===== src/rtl/uart_pkg.sv =====
// Shared constants, state encoding and register map for the UART register path.
package uart_pkg;

  localparam int ADDR_W = 3;
  localparam int DATA_W = 8;
  localparam int NREG   = 2 ** ADDR_W;

  typedef enum logic [1:0] {
    IDLE   = 2'd0,
    STROBE = 2'd1,
    WAIT   = 2'd2,
    DONE   = 2'd3
  } state_t;

  localparam logic [ADDR_W-1:0] TXD     = 3'd0;
  localparam logic [ADDR_W-1:0] RXD     = 3'd1;
  localparam logic [ADDR_W-1:0] BAUD_LO = 3'd2;
  localparam logic [ADDR_W-1:0] BAUD_HI = 3'd3;
  localparam logic [ADDR_W-1:0] CTRL    = 3'd4;
  localparam logic [ADDR_W-1:0] STAT    = 3'd5;

endpackage


===== src/rtl/uart_rr_pick2.sv =====
// Two-way round-robin picker: a lone request wins, a tie goes to the side that did not win last.
module uart_rr_pick2 (
  input  logic       req_a,
  input  logic       req_b,
  input  logic       last,   // 1 = B won most recently
  output logic [1:0] win     // {B, A}, at most one bit set
);

  // Pure combinational choice; last only matters on a tie.
  always_comb begin
    win = {req_b, req_a};
    if (req_a && req_b) begin
      win = last ? 2'b01 : 2'b10;
    end
  end

endmodule


===== src/rtl/uart_reg_arbiter.sv =====
// Arbitrates two requesters onto the UART register strobes with a 4-phase req/ack handshake.
module uart_reg_arbiter
  import uart_pkg::state_t;
  import uart_pkg::IDLE;
  import uart_pkg::STROBE;
  import uart_pkg::WAIT;
  import uart_pkg::DONE;
#(
  parameter int ADDR_W   = uart_pkg::ADDR_W,
  parameter int DATA_W   = uart_pkg::DATA_W,
  parameter int WAIT_CYC = 1
) (
  input  logic                   clk,
  input  logic                   reset_n,
  input  logic                   req_a,
  input  logic                   we_a,
  input  logic [ADDR_W-1:0]      addr_a,
  input  logic [DATA_W-1:0]      wdata_a,
  output logic                   ack_a,
  input  logic                   req_b,
  input  logic                   we_b,
  input  logic [ADDR_W-1:0]      addr_b,
  input  logic [DATA_W-1:0]      wdata_b,
  output logic                   ack_b,
  output logic [2**ADDR_W-1:0]   wr_stb,
  output logic [2**ADDR_W-1:0]   rd_stb,
  output logic [DATA_W-1:0]      bus_wdata,
  input  logic [DATA_W-1:0]      rdata_in,
  output logic [DATA_W-1:0]      rdata,
  output logic [1:0]             gnt,
  output logic                   busy
);

  localparam int NREG   = 2 ** ADDR_W;
  localparam int WCNT_W = 4;

  state_t              state, state_d;
  logic                last, last_d;
  logic                we_q, we_d;
  logic [WCNT_W-1:0]   wcnt, wcnt_d;
  logic [DATA_W-1:0]   wdata_d, rdata_d;
  logic [NREG-1:0]     wr_stb_d, rd_stb_d;
  logic [1:0]          gnt_d;
  logic                ack_a_d, ack_b_d;
  logic [1:0]          win;
  logic                sel_we;
  logic [ADDR_W-1:0]   sel_addr;
  logic [DATA_W-1:0]   sel_wdata;
  logic                owner_req;

  uart_rr_pick2 u_pick (
    .req_a (req_a),
    .req_b (req_b),
    .last  (last),
    .win   (win)
  );

  assign busy = (state != IDLE);

  // Next-state and next-output logic; strobes default low so they last one cycle.
  // The address is not kept separately: the registered strobe itself carries it.
  always_comb begin
    state_d   = state;
    last_d    = last;
    we_d      = we_q;
    wcnt_d    = wcnt;
    wdata_d   = bus_wdata;
    rdata_d   = rdata;
    gnt_d     = gnt;
    ack_a_d   = ack_a;
    ack_b_d   = ack_b;
    wr_stb_d  = '0;
    rd_stb_d  = '0;
    sel_we    = win[1] ? we_b    : we_a;
    sel_addr  = win[1] ? addr_b  : addr_a;
    sel_wdata = win[1] ? wdata_b : wdata_a;
    owner_req = gnt[1] ? req_b   : req_a;

    unique case (state)
      IDLE: begin
        if (|win) begin
          we_d    = sel_we;
          wdata_d = sel_wdata;
          gnt_d   = win;
          last_d  = win[1];
          if (sel_we) begin
            wr_stb_d = NREG'(1) << sel_addr;
          end else begin
            rd_stb_d = NREG'(1) << sel_addr;
          end
          state_d = STROBE;
        end
      end
      STROBE: begin
        if (WAIT_CYC == 0) begin
          if (!we_q) begin
            rdata_d = rdata_in;
          end
          ack_a_d = gnt[0];
          ack_b_d = gnt[1];
          state_d = DONE;
        end else begin
          wcnt_d  = WCNT_W'(WAIT_CYC);
          state_d = WAIT;
        end
      end
      WAIT: begin
        if (wcnt <= WCNT_W'(1)) begin
          if (!we_q) begin
            rdata_d = rdata_in;
          end
          wcnt_d  = '0;
          ack_a_d = gnt[0];
          ack_b_d = gnt[1];
          state_d = DONE;
        end else begin
          wcnt_d = wcnt - WCNT_W'(1);
        end
      end
      DONE: begin
        if (!owner_req) begin
          ack_a_d = 1'b0;
          ack_b_d = 1'b0;
          gnt_d   = '0;
          state_d = IDLE;
        end
      end
    endcase
  end

  // State and all outputs registered; reset cancels any in-flight strobe at once.
  always_ff @(posedge clk or negedge reset_n) begin
    if (!reset_n) begin
      state     <= IDLE;
      last      <= 1'b1;
      we_q      <= 1'b0;
      wcnt      <= '0;
      bus_wdata <= '0;
      rdata     <= '0;
      gnt       <= '0;
      ack_a     <= 1'b0;
      ack_b     <= 1'b0;
      wr_stb    <= '0;
      rd_stb    <= '0;
    end else begin
      state     <= state_d;
      last      <= last_d;
      we_q      <= we_d;
      wcnt      <= wcnt_d;
      bus_wdata <= wdata_d;
      rdata     <= rdata_d;
      gnt       <= gnt_d;
      ack_a     <= ack_a_d;
      ack_b     <= ack_b_d;
      wr_stb    <= wr_stb_d;
      rd_stb    <= rd_stb_d;
    end
  end

endmodule

===== config.mk =====
export PLATFORM = asap7
export DESIGN_NAME = uart_reg_arbiter
export DESIGN_NICKNAME = d
export VERILOG_FILES = /design/src/rtl/uart_pkg.sv /design/src/rtl/uart_rr_pick2.sv /design/src/rtl/uart_reg_arbiter.sv
export SDC_FILE = /design/constraint.sdc
export NUM_CORES = 1
export LEC_CHECK = 0
export ABC_CLOCK_PERIOD_IN_PS = 730
export BUFFER_PORTS_ARGS = -buffer_cell BUFx2_ASAP7_75t_R
export CORE_MARGIN = 3
export CORE_UTILIZATION = 57
export CORNER = TC
export CTS_CLUSTER_SIZE = 20
export DETAILED_ROUTE_END_ITERATION = 10
export GPL_TIMING_DRIVEN = 0
export PLACE_DENSITY = 0.88
export SLEW_MARGIN = 5
export SYNTH_ARGS = -nofsm -noshare
export SYNTH_HDL_FRONTEND = slang
export SYNTH_SLANG_ARGS = --single-unit

===== constraint.sdc =====
# times in ps, capacitances in fF
create_clock -name clk -period 730 [get_ports clk]
set_clock_uncertainty 15 [all_clocks]
set_input_delay 109.5 -clock clk [delete_from_list [all_inputs] [get_ports clk]]
set_output_delay 109.5 -clock clk [all_outputs]
set_load 0.5 [all_outputs]

# After elaboration in Yosys (flattened, before gate mapping)
# Cells that the tools add are included.
[totals]
ff_bits = 44
in_bits = 36
[op_classes]
addsub = 1
n_lt_le_gt_ge = 1
eq_ne = 6
shifts = 1
muxes = 25
n_bitwise = 1
reduce_logical = 12
[ops]
columns = ["cell", "n"]
rows = [
  ["$mux 8", 7],
  ["$mux 2", 6],
  ["$reduce_and 3->1", 4],
  ["$pmux 2 s4", 1],
  ["$pmux 4 s2", 1],
  ["$reduce_bool 2->1", 4],
  ["$shl 1x3->8 const A", 1],
  ["$ne 2x2->1 const B", 3],
  ["$mux 1", 5],
  ["$eq 2x2->1 const B", 2],
  ["$le 4x1->1 const B", 1],
  ["$mux 4", 1],
  ["$pmux 1 s2", 2],
  ["$pmux 2 s2", 1],
  ["$sub 4x1->4 const B", 1],
  ["$mux 3", 1],
  ["$eq 2x1->1 const B", 1],
  ["$logic_not 2->1", 1],
  ["$reduce_and 2->1", 1],
  ["$reduce_or 2->1", 1],
  ["$logic_and 1x1->1", 1],
  ["$not 1->1", 1],
]

# Depth between registers and ports, before layout
# Gate-level depths: netlist of run 1.
[logic_depth]
ltp_word = 7
ltp_mapped = 7
ltp_nobuf = 4

# By module
# A second synthesis of run 1 with hierarchy kept.
[hier_totals]
hier_cells = 234
area_unflattened_um2 = 32.820
[modules_own_cells]
columns = ["module", "instances", "cells_each", "area_each_um2", "seq_area_each_um2"]
rows = [
  ["uart_reg_arbiter", 1, 231, 32.543, 16.680],
  ["uart_rr_pick2", 1, 3, 0.277, 0.000],
]

# Least setup slack after synthesis of run 1
# No wires, ideal clock.
[synth_timing]
path_type = "input port to flip-flop"
startpoint = "input port req_b"
endpoint = "register rd_stb[1]"
setup_ps = 22.6
arrival_ps = 257.5
t_required_ps = 692.4
setup_slack_ps = 434.8
path_stages = 5
n_path_buf = 2
cell_sequence = "BUFx2 OAI21x1 BUFx2 AOI21x1 AND4x1"
[synth_via]
elab_chain_len = 7
word_cells_on_any_way = 9
[synth_lines]
columns = ["item", "line_no", "source"]
rows = [
  ["start: declaration", "uart_reg_arbiter.sv:20", "input logic req_b,"],
  ["$logic_and 1x1->1", "uart_rr_pick2.sv:12", "if (req_a && req_b) begin"],
  ["$mux 2 *", "uart_rr_pick2.sv:12", ""],
  ["$mux 3", "uart_reg_arbiter.sv:75", "sel_addr = win[1] ? addr_b : addr_a;"],
  ["$shl 1x3->8", "uart_reg_arbiter.sv:89", "rd_stb_d = NREG'(1) << sel_addr;"],
  ["$mux 8", "uart_reg_arbiter.sv:86", "if (sel_we) begin"],
  ["$mux 8 *", "uart_reg_arbiter.sv:81", "if (|win) begin"],
  ["$mux 8 *", "uart_reg_arbiter.sv:79", "unique case (state)"],
  ["via rd_stb_d[1]", "uart_reg_arbiter.sv:42", "logic [NREG-1:0] wr_stb_d, rd_stb_d;"],
  ["end signal: assignment", "uart_reg_arbiter.sv:156", "rd_stb <= rd_stb_d;"],
  ["end: declaration", "uart_reg_arbiter.sv:26", "output logic [2**ADDR_W-1:0] rd_stb,"],
]
# The timed path passes the listed nets; every way through them passes the cells marked *.
# A chain may end at the register's enable or synchronous reset.

# Worst setup path in the final report of run 1
[layout_timing]
startpoint = "register state[1]"
endpoint = "output port busy"
[layout_via]
elab_chain_len = 1
[layout_lines]
columns = ["item", "line_no", "source"]
rows = [
  ["start: declaration", "uart_reg_arbiter.sv:37", "state_t state, state_d;"],
  ["start signal: assignment", "uart_reg_arbiter.sv:146", "state <= state_d;"],
  ["$reduce_bool 2->1", "uart_reg_arbiter.sv:58", "assign busy = (state != IDLE);"],
  ["end: declaration", "uart_reg_arbiter.sv:31", "output logic busy"],
]
# No other way between the ends.

==> results of run 1 <==
cells in the final DEF (no fill, tap or decap), drive strengths merged, types with 6 or more instances in the layout:
| cell type | count |
|---|---|
| AND3 | 8 |
| AND4 | 10 |
| AO21 | 17 |
| AO32 | 6 |
| BUF | 90 |
| DFFASRHQN | 44 |
| INV | 53 |
| NAND2 | 23 |
| OA21 | 19 |
| OA211 | 14 |
| TIEHI | 44 |
metal layers:
layer	wire length, um	global-route usage	vias to the layer above
M7	0	0	-
M6	0	0	0
M5	92	0.0355	0
M4	130	0.0391	63
M3	349	0.0975	185
M2	207	0.0812	1299
M1	-	-	953
final cells by class:
| class | count | area [um^2] |
|---|---|---|
| Buffer | 12 | 1.18 |
| Multi-Input combinational cell | 119 | 12.1 |
| Sequential cell | 44 | 16.7 |
| Inverter | 53 | 2.32 |
| Timing Repair Buffer | 71 | 5.18 |
| Tie cell | 44 | 1.92 |
| Tap cell | 54 | 1.57 |
| Fill cell | 300 | 13.1 |
| Clock buffer | 7 | 0.642 |
kinds of logic (layout without fill, tap and decap cells):
group,count (synthesis),after routing,share of synthesized area
compound gates,66,66,0.221
xor+xnor,1,1,0.00496
flops,44,44,0.516
simple gates,52,52,0.149
buf+inv,65,143,0.108
other cells,1,44,0.00135
sequential cells by signal, indices dropped and copies added (netlist names):
name       count
ack_a          1
bus_wdata      8
last           1
gnt            2
rd_stb         8
ack_b          1
wcnt           4
we_q           1
rdata          8
state          2
wr_stb         8
power breakdown:
group	switching [mW]	leakage (nW)	internal [mW]	total [mW]
registers	0.0169	7.23	0.0870	0.104
logic	0.0605	19.8	0.0720	0.132
clock network	0.0211	0.716	0.0141	0.0352
total	0.0985	27.8	0.173	0.272
worst paths after layout:
kind                           from         to  slack [ps]  depth (start not counted)
max                        state[1]       busy         407                          4
min reg2reg                   ack_a      ack_a          42                          1
max reg2reg                state[0]  rd_stb[4]         454                          6
min in group asynchronous   reset_n      ack_b          67                          1
max in group asynchronous   reset_n       last         539                          1
min                           ack_a      ack_a          42                          1
worst max-delay path, cell delays in order (launching register included):
cell         delay (ps)
DFFASRHQNx1          67
BUFx6f               26
AND2x4               24
INVx1                 9
BUFx2                17
==> impl_metrics.env, run 1 <==
export IMPL_start_util=0.591
export IMPL_design_area_um2=41.6
export IMPL_preCtsSetupSlack_ps=397
export IMPL_synth_top_area_frac=0.516
export IMPL_fin_cells=404
export IMPL_final_layout_size_suffix_gt1_frac=0.369
export IMPL_ys_seq_area_frac=0.516
export IMPL_synth_common_cells="INVx1, DFFASRHQNx1, NAND2x1"
export IMPL_overflow=0
export IMPL_setup_violations=0
export IMPL_hold_violations=0
export IMPL_final_nets=386
export IMPL_grt_first_pass_wirelength_um=1170
export IMPL_drc=0
export IMPL_final_util=0.760
export IMPL_setup_ws_ps=407
export IMPL_cts_root_buf="BUFx2"
export IMPL_path_class="register to output port"
export IMPL_crit_fanout=8
export IMPL_via_per_inst=6.19
export IMPL_place_area_um2=41.0
export IMPL_cts_hold_buf=0
export IMPL_cts_sinks=44
export IMPL_status="complete, no violations"
export IMPL_hpwl_um=643
export IMPL_endpoint_kind="output port"
export IMPL_fp_dieW_um=13.5
export IMPL_grt_max_degree=45
export IMPL_required_ps=606
export IMPL_ys_ff_latch=44
export IMPL_clockBufferDepth=2
export IMPL_worstPathArrival_ps=199
export IMPL_period_needed_ps=323
export IMPL_place_inst=397
export IMPL_async_flop_share=1.00
export IMPL_yosysTopAreaCell="DFFASRHQNx1"
export IMPL_yosysMostFrequentCell="INVx1"
export IMPL_cts_resized=0
export IMPL_wirelength_um=778
export IMPL_period_share=0.442
export IMPL_areaGrowthSynthToFinish_pct=28.7
export IMPL_power_density_nw_per_um2=6530
export IMPL_grt_util_all_layers=0.0511
export IMPL_rows=27
export IMPL_slew_viol_final=0
export IMPL_synth_area_leaders="DFFASRHQNx1, INVx1, NAND2x1, OA21x2, OA211x2"
export IMPL_gp_congestion=0.548
export IMPL_synth_area_per_cell_um2=0.141
export IMPL_whs_ps=42.2
export IMPL_tns_ps=0
export IMPL_synth_distinct_cells=27
export IMPL_syn_inst=229
export IMPL_worst_slew_pin_slew_ps=202
export IMPL_ir_drop_mv=1.70
export IMPL_antenna_left=0
export IMPL_cts_setup_buffers=0
export IMPL_cts_buffers=5
export IMPL_cts_tree="built"
export IMPL_die_area_um2=183
export IMPL_h_tree_depth=2
export IMPL_first_pass_iters=4
export IMPL_max_freq_mhz=3100
export IMPL_rsz0062_at_grt="false"
export IMPL_total_power_mw=0.272
export IMPL_leakage_nw=27.8
export IMPL_hold_class="register to register"
export IMPL_start_kind="register"
export IMPL_routedWlPerCell_um=1.93
export IMPL_io_pins=73
export IMPL_first_iter_violations=84
export IMPL_diodes=0
export IMPL_design_core_area_um2=54.7
export IMPL_grt_pass1_vias=2329
export IMPL_max_slew_margin=0.370
export IMPL_path_clk_slew_ps=37
export IMPL_insertion_delay_ps=54
export IMPL_synthFlopType="DFFASRHQNx1"
export IMPL_io_buffers=71
export IMPL_drv_cap=0
export IMPL_yosys_warnings=1
export IMPL_netlist_area_um2=32.3
export IMPL_die_y_um=13.5
export IMPL_dr_total_vias=2500
(Power assumes the default switching activity.)
==> inputs of run 2 (changes only) <==
- ABC_CLOCK_PERIOD_IN_PS: 730 -> 320
- CORE_UTILIZATION: 57 -> 53
- PLACE_DENSITY: 0.88 -> 0.83
- clock period: 730 -> 320 ps (I/O delays scaled with it)
==> impl_metrics.env, run 2 (same netlist as run 1, synthesis figures left out) <==
export IMPL_status="complete, no violations"
export IMPL_antenna_left=0
export IMPL_clockBufferDepth=2
export IMPL_worst_slew_pin_slew_ps=201
export IMPL_drv_cap=0
export IMPL_place_area_um2=41.0
export IMPL_path_class="register to register"
export IMPL_path_clk_slew_ps=38
export IMPL_areaGrowthSynthToFinish_pct=31.6
export IMPL_final_util=0.724
export IMPL_rows=28
export IMPL_endpoint_kind="register"
export IMPL_crit_fanout=10
export IMPL_cts_hold_buf=8
export IMPL_grt_first_pass_wirelength_um=1220
export IMPL_hold_violations=0
export IMPL_r2r_setup_slack_ps=44
export IMPL_required_ps=343
export IMPL_grt_util_all_layers=0.0501
export IMPL_power_density_nw_per_um2=15100
export IMPL_design_area_um2=42.5
export IMPL_via_per_inst=6.05
export IMPL_total_power_mw=0.644
export IMPL_slew_viol_final=0
export IMPL_ir_drop_mv=3.52
export IMPL_final_nets=394
export IMPL_leakage_nw=28.8
export IMPL_layout_common_cells="BUFx2, INVx1, DFFASRHQNx1, TIEHIx1, NAND2x1"
export IMPL_grt_max_degree=45
export IMPL_period_needed_ps=276
export IMPL_whs_ps=4.69
export IMPL_final_common_cell="BUFx2"
export IMPL_start_util=0.550
export IMPL_die_area_um2=191
export IMPL_cp_num_buf_inv=2
export IMPL_insertion_delay_ps=56
export IMPL_reg2reg_to="wr_stb[6]"
export IMPL_cpPeakStageDelay_ps=65
export IMPL_cts_buffers=5
export IMPL_cts_root_buf="BUFx2"
export IMPL_worstPathArrival_ps=300
export IMPL_grt_pass1_vias=2403
export IMPL_io_buffers=71
export IMPL_overflow=0
export IMPL_design_core_area_um2=58.8
export IMPL_h_tree_depth=2
export IMPL_crit_top_cell="BUFx6f"
export IMPL_r2r_start="state[0]"
export IMPL_io_pins=73
export IMPL_final_layout_size_suffix_gt1_frac=0.384
export IMPL_max_slew_margin=0.372
export IMPL_reg2reg_depth=6
export IMPL_fp_dieW_um=13.8
export IMPL_hpwl_um=637
export IMPL_setup_violations=0
export IMPL_hold_class="input port to asynchronous set/reset pin"
export IMPL_start_kind="register"
export IMPL_critical_path_top_delay_family="flip-flops"
export IMPL_cp_cell_sequence="BUFx6f > AND2x4 > OAI21x1 > BUFx6f > AOI211x1 > AND3x1"
export IMPL_first_pass_iters=4
export IMPL_dr_total_vias=2509
export IMPL_die_y_um=13.8
export IMPL_cts_tree="built"
export IMPL_diodes=0
export IMPL_rsz0062_at_grt="false"
export IMPL_routedWlPerCell_um=1.90
export IMPL_period_share=0.863
export IMPL_drc=0
export IMPL_cts_setup_buffers=0
export IMPL_gp_congestion=0.545
export IMPL_cts_sinks=44
export IMPL_first_iter_violations=101
export IMPL_tns_ps=0
export IMPL_critPathSlowestCell="DFFASRHQNx1"
export IMPL_cts_resized=0
export IMPL_max_freq_mhz=3620
export IMPL_wirelength_um=790
[run 2: power breakdown]
| part | internal (mW) | switching [mW] | leakage [nW] |
|---|---|---|---|
| combinational | 0.165 | 0.139 | 20.4 |
| clock | 0.0524 | 0.0510 | 1.19 |
| sequential | 0.198 | 0.0380 | 7.23 |
| total | 0.416 | 0.228 | 28.8 |
[run 2: layer usage]
layer / wire, um / global-route usage / vias to the layer above
M7: 0 / 0 / -
M6: 0 / 0 / 0
M5: 96 / 0.0373 / 4
M4: 129 / 0.0390 / 72
M3: 348 / 0.0886 / 177
M2: 215 / 0.0851 / 1286
M1: - / - / 970
[run 2: worst max path at each step]
stage / startpoint / endpoint / cells after the start
4_1_cts: state[0] / wr_stb[6] / 6
5_1_grt: state[0] / rd_stb[2] / 6
6_report: state[0] / wr_stb[6] / 6
2_1_floorplan: state[0] / rdata[5] / 7
3_5_place_dp: req_a / wr_stb[5] / 6
3_3_place_gp: req_a / wr_stb[1] / 6
[run 2: final cells by class]
class	instances	area [um^2]
clock buffers	8	0.948
plain buffers	12	1.18
inverters	53	2.32
flip-flops and latches	44	16.7
tie cells	44	1.92
fillers	316	16.2
multi-input cells	119	12.1
well taps	56	1.63
repair buffers	79	5.76
[run 2: worst register-to-register path, stage by stage, from the launching register on]
cell	delay [ps]
DFFASRHQNx1	65
BUFx6f	24
AND2x4	26
OAI21x1	17
BUFx6f	27
AOI211x1	47
AND3x1	40
[run 2: through the flow]
| step | instances | setup WS [ps] |
|---|---|---|
| after floorplan | 272 | 68.0 |
| after global placement | 399 | 50.3 |
| after detailed placement | 399 | 45.2 |
| after CTS | 415 | 45.5 |
| after global routing | 415 | 35.0 |
| final | 415 | 43.7 |
==> inputs of run 3 (changes only) <==
- MAX_ROUTING_LAYER: not set -> M5
==> impl_metrics.env, run 3 (same netlist as run 1, synthesis figures left out) <==
export IMPL_cts_setup_buffers=0
export IMPL_routedWlPerCell_um=1.92
export IMPL_die_area_um2=191
export IMPL_clockBufferDepth=2
export IMPL_power_density_nw_per_um2=15200
export IMPL_hold_class="input port to register"
export IMPL_cts_root_buf="BUFx2"
export IMPL_dr_total_vias=2507
export IMPL_worst_slew_pin_slew_ps=199
export IMPL_drc=0
export IMPL_via_per_inst=6.04
export IMPL_setup_violations=0
export IMPL_cts_tree="built"
export IMPL_wirelength_um=797
export IMPL_die_y_um=13.8
export IMPL_fillerInstances=316
export IMPL_antenna_left=0
export IMPL_wl_m4_um=108
export IMPL_worstPathArrival_ps=300
export IMPL_cts_buffers=5
export IMPL_slew_viol_final=0
export IMPL_max_slew_margin=0.380
export IMPL_cts_hold_buf=8
export IMPL_m3_length_um=372
export IMPL_start_kind="register"
export IMPL_period_share=0.865
export IMPL_overflow=0
export IMPL_io_pins=73
export IMPL_hold_violations=0
export IMPL_leakage_nw=28.8
export IMPL_max_freq_mhz=3610
export IMPL_drv_cap=0
export IMPL_path_clk_slew_ps=38
export IMPL_final_layout_size_suffix_gt1_frac=0.384
export IMPL_multi_input_area_um2=12.1
export IMPL_design_core_area_um2=58.8
export IMPL_final_nets=394
export IMPL_cts_sinks=44
export IMPL_period_needed_ps=277
export IMPL_final_common_cell="BUFx2"
export IMPL_path_class="register to register"
export IMPL_crit_fanout=10
export IMPL_tns_ps=0
export IMPL_diodes=0
export IMPL_rsz0062_at_grt="false"
export IMPL_start_util=0.550
export IMPL_grt_first_pass_wirelength_um=1220
export IMPL_io_buffers=71
export IMPL_first_iter_violations=78
export IMPL_status="complete, no violations"
export IMPL_cts_resized=0
export IMPL_grt_util_all_layers=0.0652
export IMPL_insertion_delay_ps=56
export IMPL_rows=28
export IMPL_grt_pass1_vias=2382
export IMPL_gp_congestion=0.608
export IMPL_endpoint_kind="register"
export IMPL_register_area_um2=16.7
export IMPL_areaGrowthSynthToFinish_pct=31.6
export IMPL_layout_common_cells="BUFx2, INVx1, DFFASRHQNx1, TIEHIx1, NAND2x1"
export IMPL_hpwl_um=637
export IMPL_fp_dieW_um=13.8
export IMPL_drt_m2_wl_um=239
export IMPL_ir_drop_mv=3.53
export IMPL_h_tree_depth=2
export IMPL_first_pass_iters=4
export IMPL_required_ps=343
export IMPL_grt_max_degree=45
export IMPL_total_power_mw=0.645
run 3: worst paths after layout:
path | slack (ps) | start | cells past startpoint | endpoint
worst max-delay path | 43 | state[0] | 6 | wr_stb[6]
worst min-delay path | 6 | req_a | 2 | state[0]
worst max register to register | 43 | state[0] | 6 | wr_stb[6]
worst min register to register | 41 | ack_b | 1 | ack_b
max in group asynchronous | 196 | reset_n | 1 | last
min in group asynchronous | 6 | reset_n | 1 | wr_stb[0]
run 3: power breakdown:
| group | switching (mW) | internal, mW | total [mW] |
|---|---|---|---|
| Combinational | 0.140 | 0.165 | 0.305 |
| Sequential | 0.0381 | 0.198 | 0.237 |
| Clock | 0.0509 | 0.0524 | 0.103 |
run 3: cell type report:
cell class	instances	share of cell area
clock buffers	8	0.0223
inverters	53	0.0545
well taps	56	0.0384
multi-input cells	119	0.284
tie cells	44	0.0452
flip-flops and latches	44	0.392
repair buffers	79	0.135
plain buffers	12	0.0278
run 3: worst max-delay path, stage by stage (launching register included):
cell         delay, ps
DFFASRHQNx1         65
BUFx6f              24
AND2x4              25
OAI21x1             16
BUFx6f              27
AOI211x1            46
AND3x1              39
run 3: per-layer routing:
metal  GRT usage  part of all wire  vias up
M5        0.0305             0.095        0
M2        0.0915              0.30     1298
M7             -                 0        -
M4        0.0300              0.14       64
M1             -                 -      970
M3        0.0951              0.47      175
M6             -                 0        0
run 3: metrics by stage:
stage	hold WS [ps]	area, um^2	cells	util	setup WS, ps
4_1_cts	4.41	42.5	415	0.724	45.4
2_1_floorplan	6.33	34.2	272	-	68.0
5_1_grt	2.03	42.5	415	0.724	35.3
3_5_place_dp	42.9	41.0	399	0.698	45.2
3_3_place_gp	42.8	41.0	399	0.698	50.3
6_report	5.75	42.5	415	0.724	43.3
